[src/rtl/rom_burst_reader_pkg.sv]
// rtl/rom_burst_reader_pkg.sv - content modes, FSM states and the ROM word generator for rom_burst_reader
package rom_burst_pkg;

  localparam int MODE_ONEHOT = 0;
  localparam int MODE_THERM  = 1;
  localparam int MODE_ADDR   = 2;

  // Widest word / address the generator can describe; instances truncate to their own widths.
  localparam int ROM_MAX_W  = 64;
  localparam int ROM_MAX_AW = 32;

  typedef enum logic {
    IDLE  = 1'b0,
    BURST = 1'b1
  } state_t;

  // Word stored at addr for the given pattern; unpopulated addresses (>= depth) read as zero.
  function automatic logic [ROM_MAX_W-1:0] rom_word(
    input logic [ROM_MAX_AW-1:0] addr,
    input int                    mode,
    input int                    depth,
    input int                    data_w
  );
    logic [ROM_MAX_W-1:0] word;
    logic [5:0]           bit_pos;
    word    = '0;
    bit_pos = 6'(addr % ROM_MAX_AW'(data_w));
    if (addr < ROM_MAX_AW'(depth)) begin
      case (mode)
        MODE_ONEHOT: word = ROM_MAX_W'(1) << bit_pos;
        // 2<<63 wraps to zero, so the top position still yields all ones
        MODE_THERM:  word = (ROM_MAX_W'(2) << bit_pos) - ROM_MAX_W'(1);
        MODE_ADDR:   word = ROM_MAX_W'(addr);
        default:     word = '0;
      endcase
    end
    return word;
  endfunction

endpackage

[src/rtl/rom_burst_reader_if.sv]
// rtl/rom_burst_reader_if.sv - request/response bus of rom_burst_reader (optional ROM_BURST_PARITY_EN signals)
interface rom_burst_reader_if #(
  parameter int DATA_W = 16,
  parameter int ADDR_W = 4
);

  logic              req_valid;
  logic              req_ready;
  logic [ADDR_W-1:0] req_addr;
  logic [ADDR_W-1:0] req_len;
  logic              rsp_valid;
  logic              rsp_ready;
  logic [DATA_W-1:0] rsp_data;
  logic [ADDR_W-1:0] rsp_addr;
  logic              rsp_last;

`ifdef ROM_BURST_PARITY_EN
  logic              rsp_par;
  logic              err_inj;

  modport master (
    output req_valid, req_addr, req_len, rsp_ready, err_inj,
    input  req_ready, rsp_valid, rsp_data, rsp_addr, rsp_last, rsp_par
  );

  modport slave (
    input  req_valid, req_addr, req_len, rsp_ready, err_inj,
    output req_ready, rsp_valid, rsp_data, rsp_addr, rsp_last, rsp_par
  );
`else
  modport master (
    output req_valid, req_addr, req_len, rsp_ready,
    input  req_ready, rsp_valid, rsp_data, rsp_addr, rsp_last
  );

  modport slave (
    input  req_valid, req_addr, req_len, rsp_ready,
    output req_ready, rsp_valid, rsp_data, rsp_addr, rsp_last
  );
`endif

endinterface

[src/rtl/rom_burst_reader_table.sv]
// rtl/rom_burst_reader_table.sv - combinational ROM content generator, address in, word out
module rom_burst_table
  import rom_burst_pkg::*;
#(
  parameter int DATA_W = 16,
  parameter int ADDR_W = 4,
  parameter int DEPTH  = 16,
  parameter int MODE   = MODE_ONEHOT
) (
  input  logic [ADDR_W-1:0] addr,
  output logic [DATA_W-1:0] data
);

  // Pure function of the address; with constant parameters this folds to a fixed table.
  // In address-echo mode the cast drops address bits above DATA_W.
  always_comb data = DATA_W'(rom_word(ROM_MAX_AW'(addr), MODE, DEPTH, DATA_W));

endmodule

[src/rtl/rom_burst_reader.sv]
// rtl/rom_burst_reader.sv - burst-read engine over a parametrised pattern ROM (optional ROM_BURST_PARITY_EN)
module rom_burst_reader
  import rom_burst_pkg::*;
#(
  parameter int DATA_W = 16,
  parameter int ADDR_W = 4,
  parameter int DEPTH  = 16,
  parameter int MODE   = MODE_ONEHOT
) (
  input  logic               clk,
  input  logic               rst_n,
  rom_burst_reader_if.slave  bus,
  output logic               busy
);

  state_t            state;
  state_t            state_nxt;
  logic [ADDR_W-1:0] cur_addr;
  logic [ADDR_W-1:0] rem;
  logic              slot_free;
  logic              accept;
  logic              load;
  logic [DATA_W-1:0] rom_data;

  // The output slot can take a new beat when it is empty or being drained this cycle.
  assign slot_free = !bus.rsp_valid || bus.rsp_ready;
  assign busy      = (state == BURST) || bus.rsp_valid;

  rom_burst_table #(
    .DATA_W (DATA_W),
    .ADDR_W (ADDR_W),
    .DEPTH  (DEPTH),
    .MODE   (MODE)
  ) u_table (
    .addr (cur_addr),
    .data (rom_data)
  );

  // Next-state, request acceptance and beat-load decode.
  always_comb begin
    state_nxt     = state;
    accept        = 1'b0;
    load          = 1'b0;
    bus.req_ready = 1'b0;
    case (state)
      IDLE: begin
        bus.req_ready = slot_free;
        if (bus.req_valid && slot_free) begin
          accept    = 1'b1;
          state_nxt = BURST;
        end
      end
      BURST: begin
        if (slot_free) begin
          load = 1'b1;
          if (rem == '0) begin
            state_nxt = IDLE;
          end
        end
      end
      default: state_nxt = IDLE;
    endcase
  end

  // State register.
  always_ff @(posedge clk or negedge rst_n) begin
    if (!rst_n) begin
      state <= IDLE;
    end else begin
      state <= state_nxt;
    end
  end

  // Burst address and remaining-beat counter; the address wraps around the address space.
  always_ff @(posedge clk or negedge rst_n) begin
    if (!rst_n) begin
      cur_addr <= '0;
      rem      <= '0;
    end else if (accept) begin
      cur_addr <= bus.req_addr;
      rem      <= bus.req_len;
    end else if (load) begin
      cur_addr <= cur_addr + 1'b1;
      rem      <= rem - 1'b1;
    end
  end

  // One-entry output slot: load a beat when free, otherwise hold until the consumer takes it.
  always_ff @(posedge clk or negedge rst_n) begin
    if (!rst_n) begin
      bus.rsp_valid <= 1'b0;
      bus.rsp_data  <= '0;
      bus.rsp_addr  <= '0;
      bus.rsp_last  <= 1'b0;
`ifdef ROM_BURST_PARITY_EN
      bus.rsp_par   <= 1'b0;
`endif
    end else if (load) begin
      bus.rsp_valid <= 1'b1;
      bus.rsp_data  <= rom_data;
      bus.rsp_addr  <= cur_addr;
      bus.rsp_last  <= (rem == '0);
`ifdef ROM_BURST_PARITY_EN
      bus.rsp_par   <= (^rom_data) ^ bus.err_inj;
`endif
    end else if (bus.rsp_ready) begin
      bus.rsp_valid <= 1'b0;
    end
  end

endmodule
[src/flat_wrapper.sv]
// flat-port wrapper written by rule: the top's interface ports become plain ports
module rom_burst_reader_flat import rom_burst_pkg::*;
#(
  parameter int DATA_W = 16,
  parameter int ADDR_W = 4,
  parameter int DEPTH  = 16,
  parameter int MODE   = MODE_ONEHOT
)
  (clk, rst_n, busy, bus_req_valid, bus_req_addr, bus_req_len, bus_rsp_ready, bus_req_ready, bus_rsp_valid, bus_rsp_data, bus_rsp_addr, bus_rsp_last);
  rom_burst_reader_if #(.DATA_W(DATA_W), .ADDR_W(ADDR_W)) bus_i ();
  input  logic clk;
  input  logic rst_n;
  output logic busy;
  input wire logic [$bits(bus_i.req_valid)-1:0] bus_req_valid;
  input wire logic [$bits(bus_i.req_addr)-1:0] bus_req_addr;
  input wire logic [$bits(bus_i.req_len)-1:0] bus_req_len;
  input wire logic [$bits(bus_i.rsp_ready)-1:0] bus_rsp_ready;
  output wire logic [$bits(bus_i.req_ready)-1:0] bus_req_ready;
  output wire logic [$bits(bus_i.rsp_valid)-1:0] bus_rsp_valid;
  output wire logic [$bits(bus_i.rsp_data)-1:0] bus_rsp_data;
  output wire logic [$bits(bus_i.rsp_addr)-1:0] bus_rsp_addr;
  output wire logic [$bits(bus_i.rsp_last)-1:0] bus_rsp_last;
  assign bus_i.req_valid = bus_req_valid;
  assign bus_i.req_addr = bus_req_addr;
  assign bus_i.req_len = bus_req_len;
  assign bus_i.rsp_ready = bus_rsp_ready;
  assign bus_req_ready = bus_i.req_ready;
  assign bus_rsp_valid = bus_i.rsp_valid;
  assign bus_rsp_data = bus_i.rsp_data;
  assign bus_rsp_addr = bus_i.rsp_addr;
  assign bus_rsp_last = bus_i.rsp_last;
  rom_burst_reader #(.DATA_W(DATA_W), .ADDR_W(ADDR_W), .DEPTH(DEPTH), .MODE(MODE)) u_core (.clk(clk), .rst_n(rst_n), .bus(bus_i), .busy(busy));
endmodule
[config.mk]
export PLATFORM = asap7
export DESIGN_NAME = rom_burst_reader_flat
export DESIGN_NICKNAME = d
export VERILOG_FILES = /design/src/rtl/rom_burst_reader_pkg.sv /design/src/rtl/rom_burst_reader_if.sv /design/src/rtl/rom_burst_reader_table.sv /design/src/rtl/rom_burst_reader.sv /design/src/flat_wrapper.sv
export SDC_FILE = /design/constraint.sdc
export NUM_CORES = 1
export LEC_CHECK = 0
export BUFFER_PORTS_ARGS = -buffer_cell BUFx2_ASAP7_75t_R
export CORE_AREA = 1 1 9.3 7.5
export CORNER = TC
export DETAILED_ROUTE_END_ITERATION = 12
export DIE_AREA = 0 0 10.3 8.5
export PLACE_DENSITY = 0.83
export SLEW_MARGIN = 30
export SYNTH_ARGS = -nofsm -noshare
export SYNTH_HDL_FRONTEND = slang
export SYNTH_HIERARCHICAL = 1
export SYNTH_MINIMUM_KEEP_SIZE = 0
export SYNTH_SLANG_ARGS = --single-unit
[constraint.sdc]
# times in ps, capacitances in fF
create_clock -name clk -period 280 [get_ports clk]
set_input_delay 70 -clock clk [delete_from_list [all_inputs] [get_ports clk]]
set_output_delay 70 -clock clk [all_outputs]
set_load 5 [all_outputs]
[asap7_excerpts/config.mk]
# From asap7/config.mk (excerpt)
# A value set with ?= is a default, which the design's own settings replace.
export DONT_USE_CELLS          = *x1p*_ASAP7* *xp*_ASAP7*
export DONT_USE_CELLS          += SDF* ICG*
export IO_PLACER_H             ?= M4
export IO_PLACER_V             ?= M5
export PLACE_DENSITY ?= 0.60
export MIN_ROUTING_LAYER       ?= M2
export MIN_CLK_ROUTING_LAYER   ?= M4
export MAX_ROUTING_LAYER       ?= M7
[asap7_excerpts/tech.lef]
# From asap7/lef/asap7_tech_1x_201209.lef (excerpt)
LAYER M2
  TYPE ROUTING ;
  DIRECTION HORIZONTAL ;
  WIDTH 0.018 ;
  PITCH 0.045 0.036 ;
END M2
LAYER M3
  TYPE ROUTING ;
  DIRECTION VERTICAL ;
  PITCH 0.036 ;
  WIDTH 0.018 ;
END M3
LAYER M4
  TYPE ROUTING ;
  DIRECTION HORIZONTAL ;
  PITCH 0.048 ;
  WIDTH 0.024 ;
END M4
LAYER M5
  TYPE ROUTING ;
  DIRECTION VERTICAL ;
  PITCH 0.048 ;
  WIDTH 0.024 ;
END M5
LAYER M6
  TYPE ROUTING ;
  DIRECTION HORIZONTAL ;
  PITCH 0.064 ;
  WIDTH 0.032 ;
END M6
LAYER M7
  TYPE ROUTING ;
  DIRECTION VERTICAL ;
  PITCH 0.064 ;
  WIDTH 0.032 ;
  TYPE ROUTING ;
  DIRECTION VERTICAL ;
END M7
# From asap7/lef/asap7sc7p5t_28_R_1x_220121a.lef (excerpt)
SITE asap7sc7p5t
  CLASS CORE ;
  SIZE 0.054 BY 0.270 ;
END asap7sc7p5t
[asap7_excerpts/setRC.tcl]
# From asap7/setRC.tcl (excerpt)
# Resistance in kohm and capacitance in fF, per um of wire. Final timing uses extracted values instead.
set_layer_rc -layer M2 -resistance 4.62311E-02 -capacitance 1.84542E-01
set_layer_rc -layer M3 -resistance 3.63251E-02 -capacitance 1.53955E-01
set_layer_rc -layer M4 -resistance 2.03083E-02 -capacitance 1.89434E-01
set_layer_rc -layer M5 -resistance 1.93005E-02 -capacitance 1.71593E-01
set_layer_rc -layer M6 -resistance 1.18619E-02 -capacitance 1.76146E-01
set_layer_rc -layer M7 -resistance 1.25311E-02 -capacitance 1.47030E-01
set_wire_rc -signal -resistance 3.23151E-02 -capacitance 1.73323E-01
set_wire_rc -clock -resistance 5.13971E-02 -capacitance 1.44549E-01
[asap7_excerpts/cells.lib]
/* Parts of the Liberty data used for synthesis and timing (excerpt, values as in the source). It
   holds, for a selection of cell families, the type with the most total area after synthesis (run
   1). Some cells of the worst setup path after synthesis (run 1) are included. Delay tables are
   given for some arcs of that path. Units and nominal conditions, the same in each file, are given
   once. Other cells, attributes and tables are omitted. */
/* asap7/lib/NLDM/asap7sc7p5t_INVBUF_RVT_TT_nldm_220122.lib.gz */
library (asap7sc7p5t_INVBUF_RVT_TT_nldm_211120) {
  delay_model : table_lookup;
  capacitive_load_unit (1,ff);
  leakage_power_unit : "1pW";
  time_unit : "1ps";
  voltage_unit : "1V";
  nom_temperature : 25;
  nom_voltage : 0.7;
  operating_conditions (PVT_0P7V_25C) {
    process : 1;
    temperature : 25;
    voltage : 0.7;
  }
  lu_table_template (delay_template_7x7_x1) {
    variable_1 : input_net_transition;
    variable_2 : total_output_net_capacitance;
  }
  cell (BUFx6f_ASAP7_75t_R) {
    area : 0.1458;
    pin (Y) {
      direction : output;
      function : "A";
      timing () {
        related_pin : "A";
        timing_sense : positive_unate;
        timing_type : combinational;
        cell_fall (delay_template_7x7_x1) {
          index_1 ("5, 10, 20, 40, 80, 160, 320");
          index_2 ("2.88, 5.76, 11.52, 23.04, 46.08, 92.16, 184.32");
          values ( \
            "15.8558, 18.1043, 21.8641, 28.5753, 41.4033, 66.7055, 117.228", \
            "17.6858, 19.9362, 23.7036, 30.4251, 43.2495, 68.5685, 119.083", \
            "21.2604, 23.4789, 27.2467, 33.9522, 46.7578, 72.028, 122.543", \
            "27.2737, 29.6023, 33.501, 40.2615, 53.0502, 78.4474, 128.971", \
            "35.5785, 38.1133, 42.1747, 49.1103, 61.9839, 87.2891, 137.748", \
            "46.8189, 49.6562, 54.0969, 61.3466, 74.2953, 99.6163, 150.213", \
            "62.2754, 65.5446, 70.569, 78.3292, 91.6669, 116.761, 167" \
          );
        }
      }
    }
    pin (A) {
      direction : input;
      capacitance : 1.20287;
    }
  }
}
/* asap7/lib/NLDM/asap7sc7p5t_OA_RVT_TT_nldm_211120.lib.gz */
library (asap7sc7p5t_OA_RVT_TT_nldm_211120) {
  cell (OA21x2_ASAP7_75t_R) {
    area : 0.10206;
    leakage_power () {
      value : 177.822;
    }
    pin (Y) {
      direction : output;
      function : "(A1 * B) + (A2 * B)";
    }
    pin (A1) {
      direction : input;
      capacitance : 0.554684;
    }
    pin (A2) {
      direction : input;
      capacitance : 0.584891;
    }
    pin (B) {
      direction : input;
      capacitance : 0.572654;
    }
  }
}
/* asap7/lib/NLDM/asap7sc7p5t_SEQ_RVT_TT_nldm_220123.lib */
library (asap7sc7p5t_SEQ_RVT_TT_nldm_220123) {
  lu_table_template (delay_template_7x7) {
    variable_1 : input_net_transition;
    variable_2 : total_output_net_capacitance;
  }
  cell (DFFASRHQNx1_ASAP7_75t_R) {
    area : 0.37908;
    leakage_power () {
      value : 288.555;
    }
    pin (QN) {
      direction : output;
      function : "IQN";
      timing () {
        related_pin : "CLK";
        timing_sense : non_unate;
        timing_type : rising_edge;
        cell_fall (delay_template_7x7) {
          index_1 ("5, 10, 20, 40, 80, 160, 320");
          index_2 ("0.72, 1.44, 2.88, 5.76, 11.52, 23.04, 46.08");
          values ( \
            "52.3163, 58.133, 67.2161, 80.6453, 102.26, 141.037, 216.121", \
            "54.0278, 59.8579, 68.9454, 82.3745, 103.994, 142.767, 217.848", \
            "57.3852, 63.2169, 72.3062, 85.7377, 107.359, 146.133, 221.215", \
            "63.0432, 68.8819, 77.9739, 91.4094, 113.046, 151.79, 226.828", \
            "71.2421, 77.1001, 86.1947, 99.6339, 121.274, 160.028, 235.072", \
            "82.509, 88.3227, 97.4044, 110.844, 132.466, 171.227, 246.26", \
            "97.6352, 103.419, 112.47, 125.896, 147.549, 186.348, 261.403" \
          );
        }
      }
    }
    pin (CLK) {
      direction : input;
      capacitance : 0.462899;
    }
    pin (D) {
      direction : input;
      capacitance : 0.561679;
    }
    pin (RESETN) {
      direction : input;
      capacitance : 0.73979;
    }
    pin (SETN) {
      direction : input;
      capacitance : 1.07945;
    }
    ff (IQN,IQNN) {
      clear : "!SETN";
      clocked_on : "CLK";
      next_state : "!D";
      preset : "!RESETN";
    }
  }
}
/* asap7/lib/NLDM/asap7sc7p5t_SIMPLE_RVT_TT_nldm_211120.lib.gz */
library (asap7sc7p5t_SIMPLE_RVT_TT_nldm_211120) {
  cell (OR3x1_ASAP7_75t_R) {
    area : 0.08748;
    leakage_power () {
      value : 98.7865;
    }
    pin (Y) {
      direction : output;
      function : "(A) + (B) + (C)";
    }
    pin (A) {
      direction : input;
      capacitance : 0.591509;
    }
    pin (B) {
      direction : input;
      capacitance : 0.553062;
    }
    pin (C) {
      direction : input;
      capacitance : 0.553348;
    }
  }
}
# Yosys cells after proc, flatten, opt, wreduce, memory -nomap -nowiden
# Cells that the tools add are included.
# op_classes
addsub	2
n_shift	1
n_mux	14
n_bitwise	1
reduce_logical	7
# ops
cell	n
4-bit 2-to-1 mux	4
1-bit by 4-bit left shift with 16-bit output, first input constant	1
1-bit 2-to-1 mux	9
4-bit by 1-bit adder with 4-bit output, second input constant	1
4-bit zero test	1
2-bit nonzero test	2
4-bit by 1-bit subtractor with 4-bit output, second input constant	1
1-bit logical OR	2
1-bit one-hot mux with 2 select lines	1
1-bit logical AND	1
1-bit zero test	1
1-bit inverter	1
# word_totals
regBits	31
input_bits	12
out_inout_bits	24
elab_cells	32

# Depth between registers and ports, before layout
# Gate-level depths: netlist (run 1).
# logic_depth
depth_word	6
depth_mapped	7
mapped_depth_nobuf	5

# Modules after synthesis
# The synthesis (run 1) kept the hierarchy.
# by_module_without_submodules
mod	n_inst	cells_each	area_per_inst_um2	seq_area_each_um2
rom_burst_reader	1	168	24.407	11.751
rom_burst_table	1	26	3.091	0.000

# Least setup slack after synthesis (run 1)
# Ideal clock, no wire load.
# synth_path
kind	reg2out
start	register, netlist name u_core/bus.rsp_valid
end	output bus_req_ready
t_arrival_ps	174.5
required_time_ps	210.0
slack_ps	35.5
stages_incl_launch_ff	6
path_buffers	2
cell_sequence	DFFASRHQNx1 -> BUFx6f -> OR2x2 -> BUFx3 -> NAND2x1 -> INVx1
# synth_via
elab_chain_len	3
# synth_rtl
element	line_no	text
1-bit zero test	rom_burst_reader.sv:26	assign slot_free = !bus.rsp_valid || bus.rsp_ready;
1-bit logical OR	rom_burst_reader.sv:26	
1-bit 2-to-1 mux	rom_burst_reader.sv:45	case (state)
to (decl)	flat_wrapper.sv:18	output wire logic [$bits(bus_i.req_ready)-1:0] bus_req_ready;
# No other way between the ends.

# Worst setup path after layout (run 1)
# layout_path
start	register, netlist name u_core/bus.rsp_valid
end	output bus_req_ready
# layout_via
elab_chain_len	3
# layout_rtl
element	line_no
1-bit zero test	rom_burst_reader.sv:26
1-bit logical OR	rom_burst_reader.sv:26
1-bit 2-to-1 mux	rom_burst_reader.sv:45
# No other way between the ends.

# Cells and area after synthesis (run 1), for the excerpt's cell types
# synth_cells_by_type
lib_cell	n	total_area_um2
DFFASRHQNx1	31	11.751
OA21x2	23	2.347
OR3x1	25	2.187
BUFx6f	6	0.875
types not in the excerpt (31)	109	10.337
total	194	27.498

# Worst setup path after synthesis (run 1), arc by arc
# Ideal clock, no wire load.
# synth_launch
kind	reg2out
launch_clock_arrival_ps	0.0
# synth_arcs
lib_cell	arc	edge_in_out	input_slew_ps	fanout	load_fF	arc_delay_ps	t_out_ps
DFFASRHQNx1	CLK to QN	rise to fall	0.0	1	1.20	54.5	54.5
BUFx6f	A to Y	fall to fall	25.6	9	6.69	25.8	80.3
OR2x2	A to Y	fall to fall	12.7	2	1.16	24.7	105.0
BUFx3	A to Y	fall to fall	10.3	10	8.42	27.5	132.5
NAND2x1	B to Y	fall to rise	23.2	2	1.18	16.4	148.9
INVx1	A to Y	rise to fall	21.0	1	5.00	25.6	174.5
# synth_capture
t_arrival_ps	174.5
required_time_ps	210.0
slack_ps	35.5

==> impl_metrics.ini, run 1 <==
[status]
status = complete, no violations

[synthesis]
ys_types = 35
syn_area_per_cell_um2 = 0.1417
yosys-top-cells-count = DFFASRHQNx1, INVx1, OR3x1, OA21x2, AND4x2
syn_inst = 194
yosysWarnings = 34
synth.cell_area_um2 = 27.50
yosysSeqAreaShare = 0.4274
yosys-top-cells-area = DFFASRHQNx1, OA21x2, OR3x1
synth_top_area_frac = 0.4274
synth_seq_cells = 31
async_flop_share = 1.000
ys.flop_type = DFFASRHQNx1
synth_top_cell_by_area = DFFASRHQNx1

[min_path]
worstHoldPathType = input pin to async pin

[setup_path]
cp-end-kind = output pin
reg2regPathDepth = 4
startpoint_type = register
path_class = register to output pin
regToRegSetupSlack_ps = 30
critPathMaxFanout = 2
required_ps = 210
crit_arrival_ps = 200
r2r_start = u_core/state$_DFF_PN0_
rr_endpoint = u_core/bus.rsp_data[11]$_DFFE_PN0P_

[grt]
grtUsagem4 = 0.02719
grt_pass1_vias = 1744
grt_use_m2 = 0.1551
grt_max_degree = 32
grt_overflow = 0
grt_pass1_wl_um = 766
grtUsageTotal = 0.06809
m3_usage = 0.1282
top_usage_layer = M2

[route]
ant_nets = 0
routed_via_density = 6.242
totalWireLength_um = 470
wl_per_cell_um = 1.536
vias = 1910
m2_length_um = 194
route.detailed.drc = 0
dr_wl_m4_um = 42
drt_first_pass_iters = 3
m3_length_um = 216
drtIter0Drc = 36

[timing]
finalSetupViolCount = 0
relSlewSlack = 0.5790
finalSetupTns_ps = 0
tightest_slew_ps = 134.7
hold_violations = 0
fmax_ghz = 3.701
rsz0062_at_grt = false
timing.final.crit_period_ps = 270.2
final_max_slew_viol_count = 0
timing.final.crit_share = 0.9649
finClkSkew_ps = 4.079
whs_ps = 36.69

[placement]
gp_congestion = 0.5001
hpwl_um = 346.8
port_buffers = 35
placed_cells = 297

[clocking]
htreeDepth = 2
cts.sinks = 31
clk_latency_ps = 51
root_buffer = BUFx2
cts_tree = done
ctsResizeCount = 0
clkTransAtPathRegs_ps = 30
cts_buffers = 5
cts_buffer_depth = 2

[final_layout]
stdcell_count = 306
drive_gt1_frac = 0.4538
syn2layout_area_growth_pct = 18.40
multi_input_area_um2 = 12.04
fill_cells = 302
regArea_um2 = 11.75
num_antenna_cells = 0
nNetsFinal = 271

[power_and_ir_drop]
powerDensity_nw_per_um2 = 27690
clkPwrFrac = 0.102
p_leak_nw = 21.54
p_seq_frac = 0.291
comb_power_share = 0.606
switching_power_uw = 388.8
vdd_drop_max_v = 0.009675
p_int_uw = 512.8
sw_frac_of_total = 0.4312
power_uw = 901.7

[flow_run]
drv_cap = 0

[floorplanning]
die_area_um2 = 87.55
core-area_um2 = 51.31
chipWidth_um = 10.30
rows = 23
start_util = 0.5360
die_height_um = 8.500
io_pins = 36
## state kept, by name (all words and copies together) (netlist names)
name	count
u_core/bus.rsp_data	16
u_core/bus.rsp_addr	4
u_core/cur_addr	4
u_core/rem	4
u_core/bus.rsp_last	1
u_core/bus.rsp_valid	1
u_core/state	1
## final cells by class
type / instances / area share
clock buffers: 7 / 0.02284
clock inverters: 1 / 0.002239
inverters: 36 / 0.05419
multi-input cells: 109 / 0.3699
flip-flops and latches: 31 / 0.3610
well taps: 46 / 0.04120
tie cells: 31 / 0.04165
repair buffers: 45 / 0.1070
## metrics by stage
step                      worst slack [ps]    util  area, um2
after floorplan                      35.54       -      28.81
after global placement               32.11  0.6169      31.65
after detailed placement             30.02  0.6169      31.65
after CTS                            8.220  0.6346      32.56
after global routing                 1.981  0.6346      32.56
final                                9.818  0.6346      32.56
## power groups by stage
stage | clock network (mW) | registers, mW | logic, mW
after detailed placement | 0 | 0.271 | 0.541
after global placement | 0 | 0.270 | 0.537
after global routing | 0.0957 | 0.265 | 0.569
final | 0.0921 | 0.263 | 0.547
after floorplan | 0 | 0.265 | 0.482
after CTS | 0.0932 | 0.263 | 0.549
## timing repair
action	CTS	global route
setup buffers	1	0
hold buffers	0	0
endpoints found under the setup margin	2	0
## worst max path at each step
stage / depth (start not counted) / startpoint / endpoint
2_1_floorplan: 5 / u_core/bus.rsp_valid$_DFFE_PN0P_ / bus_req_ready
3_3_place_gp: 5 / bus_rsp_ready / u_core/cur_addr[2]$_DFFE_PN0P_
3_5_place_dp: 3 / u_core/state$_DFF_PN0_ / u_core/rem[3]$_DFFE_PN0P_
4_1_cts: 4 / u_core/bus.rsp_valid$_DFFE_PN0P_ / bus_req_ready
5_1_grt: 4 / u_core/bus.rsp_valid$_DFFE_PN0P_ / bus_req_ready
6_report: 4 / u_core/bus.rsp_valid$_DFFE_PN0P_ / bus_req_ready
## worst max-delay path, stage by stage, from the launching register on
cell and delay, ps:
DFFASRHQNx1 67, OR2x2 30, NAND2x1 14, INVx1 11, BUFx2 27
## per-layer routing
metal	share of wire	up-vias
M7	0	-
M6	0	0
M5	0.034	0
M4	0.089	17
M3	0.46	112
M2	0.41	1028
M1	-	753
## logic make-up after synthesis
logic type | count (synthesis) | synth area share
simple gates | 66 | 0.2365
compound gates | 43 | 0.2015
buf+inv | 53 | 0.1331
other cells | 1 | 0.001591
flops | 31 | 0.4274
## placed cells by master, fill, tap and decap left out, types with 3 or more instances in the layout
cell type    Yosys  routed
AND2x2           6       6
AND3x1           3       3
AND3x2           6       6
AND4x2           9       9
AO21x1           4       4
AO31x2           3       3
BUFx2            8      40
BUFx3            2       9
DFFASRHQNx1     31      31
INVx1           31      31
NAND2x1          3       3
NOR2x1           4       4
NOR2x2           3       3
OA211x2          3       3
OA21x2          23      23
OR3x1           25      25
TIEHIx1          1      31
Note: power is estimated with default switching activity, not from simulation.
==> run 2, diff against run 1 <==
Settings changed: CORE_AREA 1 1 9.3 7.5 to 1 1 10.2 8.1, DIE_AREA 0 0 10.3 8.5 to 0 0 11.2 9.1, PLACE_DENSITY 0.83 to 0.71.
==> run 2 against run 1 <==
  * Maximum frequency rose by 0.26%
  * Clock skew grew 0.52 ps
  * Non-clock buffer count unchanged
  * Routed wire length rose by 1.3%
  * Power decreased by 0.40%
  * Sequential share of layout area shrank 0.097 points
  * Core utilization decreased by 12 points
  * Clock power is 4.5% lower
  * Via count grew 1.6%
  * Highest routed layer unchanged
==> impl_metrics.ini, run 2 (synthesized netlist as in run 1, its figures left out) <==
[setup_path]
startpoint_type = register
path_class = register to output pin
critPathMaxFanout = 2
r2r_start = u_core/cur_addr[0]$_DFFE_PN0P_
regToRegSetupSlack_ps = 39
rr_endpoint = u_core/bus.rsp_data[9]$_DFFE_PN0P_
crit_arrival_ps = 199
required_ps = 210
cp-end-kind = output pin
reg2regPathDepth = 4

[grt]
grt_pass1_wl_um = 813
grt_overflow = 0
grt_pass1_vias = 1848
grtUsageTotal = 0.06276
grt_max_degree = 32

[power_and_ir_drop]
powerDensity_nw_per_um2 = 27510
p_leak_nw = 21.37
comb_power_share = 0.612
switching_power_uw = 384.8
power_uw = 898.0
p_int_uw = 513.2
sw_frac_of_total = 0.4285
p_seq_frac = 0.290
clkPwrFrac = 0.098
vdd_drop_max_v = 0.005992

[timing]
tightest_slew_ps = 141.4
timing.final.crit_period_ps = 269.5
timing.final.crit_share = 0.9624
rsz0062_at_grt = false
final_max_slew_viol_count = 0
hold_violations = 0
finClkSkew_ps = 4.603
finalSetupTns_ps = 0
finalSetupViolCount = 0
fmax_ghz = 3.711
relSlewSlack = 0.5580

[clocking]
cts_tree = done
root_buffer = BUFx2
htreeDepth = 2
ctsResizeCount = 0
cts.sinks = 31
clk_latency_ps = 50
clkTransAtPathRegs_ps = 30
cts_buffer_depth = 2
cts_buffers = 5
cts.hold.buffers_added = 0

[route]
drtIter0Drc = 45
routed_via_density = 6.221
totalWireLength_um = 476
m2_length_um = 206
vias = 1941
wl_per_cell_um = 1.526
drt_first_pass_iters = 3
ant_nets = 0
route.detailed.drc = 0
dr_wl_m4_um = 51
m3_length_um = 199

[floorplanning]
rows = 26
die_area_um2 = 101.9
io_pins = 36
chipWidth_um = 11.20
die_height_um = 9.100
start_util = 0.4292
core-area_um2 = 64.06

[final_layout]
mostFrequentLayoutCells = BUFx2, INVx1, DFFASRHQNx1, TIEHIx1, OR3x1
nNetsFinal = 271
mostFrequentLayoutCell = BUFx2
num_antenna_cells = 0
regMostFlops = u_core/bus.rsp_data
fill_cells = 369
drive_gt1_frac = 0.4538
syn2layout_area_growth_pct = 18.72
largest_reg_flops = 16

[placement]
hpwl_um = 339.9
gp_congestion = 0.5178
port_buffers = 35

[flow_run]
drv_cap = 0

[min_path]
worstHoldPathType = input pin to async pin

[status]
status = complete, no violations
[run 2: worst max path at each step]
stage                     cells after the start                             end                             start
final                                         4                   bus_req_ready  u_core/bus.rsp_valid$_DFFE_PN0P_
after floorplan                               5                   bus_req_ready  u_core/bus.rsp_valid$_DFFE_PN0P_
after global routing                          4                   bus_req_ready  u_core/bus.rsp_valid$_DFFE_PN0P_
after global placement                        5  u_core/cur_addr[2]$_DFFE_PN0P_                     bus_rsp_ready
after detailed placement                      5  u_core/cur_addr[2]$_DFFE_PN0P_                     bus_rsp_ready
after CTS                                     4                   bus_req_ready  u_core/bus.rsp_valid$_DFFE_PN0P_
[run 2: power groups by stage]
stage | Combinational, mW | Sequential [mW] | Clock, mW
final | 0.549 | 0.261 | 0.0880
after global routing | 0.577 | 0.264 | 0.0926
after CTS | 0.552 | 0.261 | 0.0896
after detailed placement | 0.541 | 0.268 | 0
after global placement | 0.540 | 0.268 | 0
after floorplan | 0.482 | 0.265 | 0
[run 2: cell type report]
class                           instances  area (um2)  area share
Inverter                               36       1.764     0.05404
Timing Repair Buffer                   45       3.426      0.1050
Multi-Input combinational cell        109       12.04      0.3689
Sequential cell                        31       11.75      0.3600
Clock buffer                            8      0.7873     0.02412
Tie cell                               31       1.356     0.04154
Tap cell                               52       1.516     0.04645
[run 2: per-layer routing]
metal	global-route usage	vias up	part of all wire
M3	0.1079	105	0.42
M2	0.1525	1059	0.43
M4	0.02745	24	0.11
M7	0	-	0
M5	0.02078	0	0.038
M6	0	0	0
M1	-	753	-
[run 2: repair_timing]
item,in CTS,in global routing
setup endpoints to repair,1,0
setup buffers,2,0
endpoints found under the hold margin,0,0
[run 2: critical path, stage by stage, from the launching register on]
cell	delay [ps]
DFFASRHQNx1	66
OR2x2	30
NAND2x1	15
INVx1	11
BUFx2	28
[run 2: stage by stage]
| stage | instances | utilization | hold slack [ps] | area (um2) | setup slack [ps] |
|---|---|---|---|---|---|
| floorplan | 224 | - | 48.84 | 28.81 | 35.54 |
| global placement | 302 | 0.4945 | 72.24 | 31.68 | 15.28 |
| detailed placement | 302 | 0.4945 | 72.20 | 31.68 | 11.68 |
| CTS | 312 | 0.5096 | 39.54 | 32.64 | 7.140 |
| global route | 312 | 0.5096 | 37.54 | 32.64 | 1.714 |
| finish | 312 | 0.5096 | 38.48 | 32.64 | 10.53 |
==> run 3, diff against run 2 <==
Settings changed: ABC_AREA set to 1, CORE_AREA 1 1 10.2 8.1 to 1 1 10.3 8.2, DIE_AREA 0 0 11.2 9.1 to 0 0 11.3 9.2.
==> run 3 against run 2 <==
  * Non-clock buffer count up 1
  * Critical endpoint unchanged
  * Largest cell class unchanged
  * Flip-flop and latch count unchanged
  * Worst setup slack better by 7.0 ps
  * Clock power about the same
  * Synthesized cell count up 8.8%
  * Critical path depth down 1
  * Core utilization up 1.2 points
  * Sequential power down 19%
  * Via count down 6.0%
  * First-iteration DRC count down 47%
  * Combinational power down 17%
==> impl_metrics.ini, run 3 <==
[final_layout]
mostFrequentLayoutCells = BUFx2, INVx1, DFFASRHQNx1, TIEHIx1, NAND2x1
num_antenna_cells = 0
final_util = 0.5214
syn2layout_area_growth_pct = 19.92
largest_reg_flops = 16
regMostFlops = u_core/bus.rsp_data
nNetsFinal = 295
stdcell_count = 335
drive_gt1_frac = 0.3039

[setup_path]
path_cells = OAI21x1, INVx1, BUFx2
startpoint_type = register
cp.buffers_inverters = 2
critPathMaxFanout = 4
cp-end-kind = output pin
critPathMaxStageDelay_ps = 69
required_ps = 210
cpMaxStageDelayCell = DFFASRHQNx1
path_class = register to output pin
crit_family = flip-flops
crit_arrival_ps = 192

[clocking]
htreeDepth = 2
root_buffer = BUFx2
cts_buffer_depth = 2
postCtsSetupRepairBufs = 1
cts_buffers = 5
clkTransAtPathRegs_ps = 29
clk_latency_ps = 49
cts.sinks = 31
ctsResizeCount = 0
cts.hold.buffers_added = 0
cts_tree = done

[synthesis]
syn_area_per_cell_um2 = 0.1336
synth_seq_cells = 31
yosysSeqAreaShare = 0.4170
syn_inst = 211
yosys-top-cells-count = INVx1, DFFASRHQNx1, NAND2x1, AO21x1
synth_top_area_frac = 0.4170
yosys.area_share.simple = 0.2954
synth_fa_ha_area_frac = 0
yosysMostFrequentCell = INVx1
async_flop_share = 1.000
ys.flop_type = DFFASRHQNx1
ys_types = 26
synth_comb_area_leader = simple AND/OR/NAND/NOR gates
yosys-top-cells-area = DFFASRHQNx1, NAND2x1, AO21x1
synth_compound_area_frac = 0.1423
synth_top_cell_by_area = DFFASRHQNx1
synth-xor-area-share = 0.01190
synth.cell_area_um2 = 28.18
yosysWarnings = 34

[route]
ant_nets = 0
drtIter0Drc = 24
drt_first_pass_iters = 2
totalWireLength_um = 470
routed_via_density = 5.445
route.detailed.drc = 0
wl_per_cell_um = 1.403
vias = 1824

[status]
status = complete, no violations

[timing]
relSlewSlack = 0.5824
finalSetupTns_ps = 0
finalSetupViolCount = 0
finClkSkew_ps = 4.109
whs_ps = 39.34
rsz0062_at_grt = false
hold_violations = 0
tightest_slew_ps = 133.6
timing.final.crit_share = 0.9375
fmax_ghz = 3.810
fin_ws_ps = 17.51
final_max_slew_viol_count = 0
timing.final.crit_period_ps = 262.5

[floorplanning]
rows = 26
chipWidth_um = 11.30
start_util = 0.4348
die_height_um = 9.200
io_pins = 36
die_area_um2 = 104.0
core-area_um2 = 64.82

[grt]
grt_max_degree = 32
grt_pass1_wl_um = 790
grt_pass1_vias = 1748
grt_overflow = 0
grtUsageTotal = 0.05932

[placement]
pre_cts_ws_ps = 21.95
port_buffers = 35
placed_cells = 325
hpwl_um = 359.3
gp_congestion = 0.5324

[power_and_ir_drop]
vdd_drop_max_v = 0.005725
powerDensity_nw_per_um2 = 22280
p_leak_nw = 23.77

[min_path]
worstHoldPathType = input pin to async pin

[flow_run]
drv_cap = 0
==> run 3: cell count changes after synthesis, moves of 11 or more <==
| cell | change |
|---|---|
| NAND2x1 | +21 |
| OR3x1 | -25 |
| AO21x1 | +17 |
| NOR2x1 | +15 |
| AND2x2 | +13 |
| OA21x2 | -23 |
| OAI21x1 | +11 |
==> run 3: area by class of cell <==
class	instances	area (um2)
clock buffer	7	0.7436
fill	362	31.03
inverter	46	2.129
multi-input combinational	122	12.67
sequential	31	11.75
tap	52	1.516
tie	31	1.356
timing repair buffer	46	3.630
==> run 3: cell families after synthesis <==
family	Yosys count
XOR/XNOR	2
buffers and inverters	57
flip-flops	31
AND/OR/NAND/NOR	81
other	1
AO/OA/AOI/OAI	39
==> run 3: worst reg2reg max path, delay by kind of cell, from the launching register on <==
kind            cells  stage delay (ps)
simple gates        1               39
buf+inv             2               85
flops               1               69
compound gates      2               51
==> run 3: final timing paths <==
path	cells past startpoint	endpoint	slack (ps)	from
worst max-delay path	3	bus_req_ready	18	u_core/bus.rsp_valid$_DFFE_PN0P_
worst min-delay path	1	u_core/bus.rsp_data[14]$_DFFE_PN0P_	39	rst_n
worst max register to register	5	u_core/bus.rsp_data[2]$_DFFE_PN0P_	21	u_core/bus.rsp_valid$_DFFE_PN0P_
worst min register to register	1	u_core/bus.rsp_valid$_DFFE_PN0P_	67	u_core/bus.rsp_valid$_DFFE_PN0P_
max in group asynchronous	1	u_core/cur_addr[2]$_DFFE_PN0P_	210	rst_n
min in group clk	2	u_core/bus.rsp_valid$_DFFE_PN0P_	41	bus_rsp_ready
==> run 3: metrics by stage <==
| stage | power, mW | instance area, um2 |
|---|---|---|
| after detailed placement | 0.6641 | 32.79 |
| after global routing | 0.7834 | 33.80 |
| after global placement | 0.6618 | 32.79 |
| after CTS | 0.7514 | 33.62 |
| final | 0.7531 | 33.80 |
| after floorplan | 0.6134 | 29.50 |
==> run 3: metal layers <==
metal / global-route usage / part of all wire / routed length (um) / vias to the layer above
M5: 0.02567 / 0.045 / 21 / 0
M4: 0.02251 / 0.091 / 43 / 24
M2: 0.1514 / 0.45 / 211 / 984
M3: 0.09591 / 0.41 / 192 / 76
M1: - / - / - / 740
M7: 0 / 0 / 0 / -
M6: 0 / 0 / 0 / 0
==> run 3: where the power goes <==
part / leakage, nW / switching (mW) / internal [mW] / total, mW
combinational: 17.9 / 0.289 / 0.165 / 0.454
sequential: 4.93 / 0.0295 / 0.182 / 0.212
clock: 0.887 / 0.0428 / 0.0450 / 0.0878
total: 23.8 / 0.361 / 0.392 / 0.753
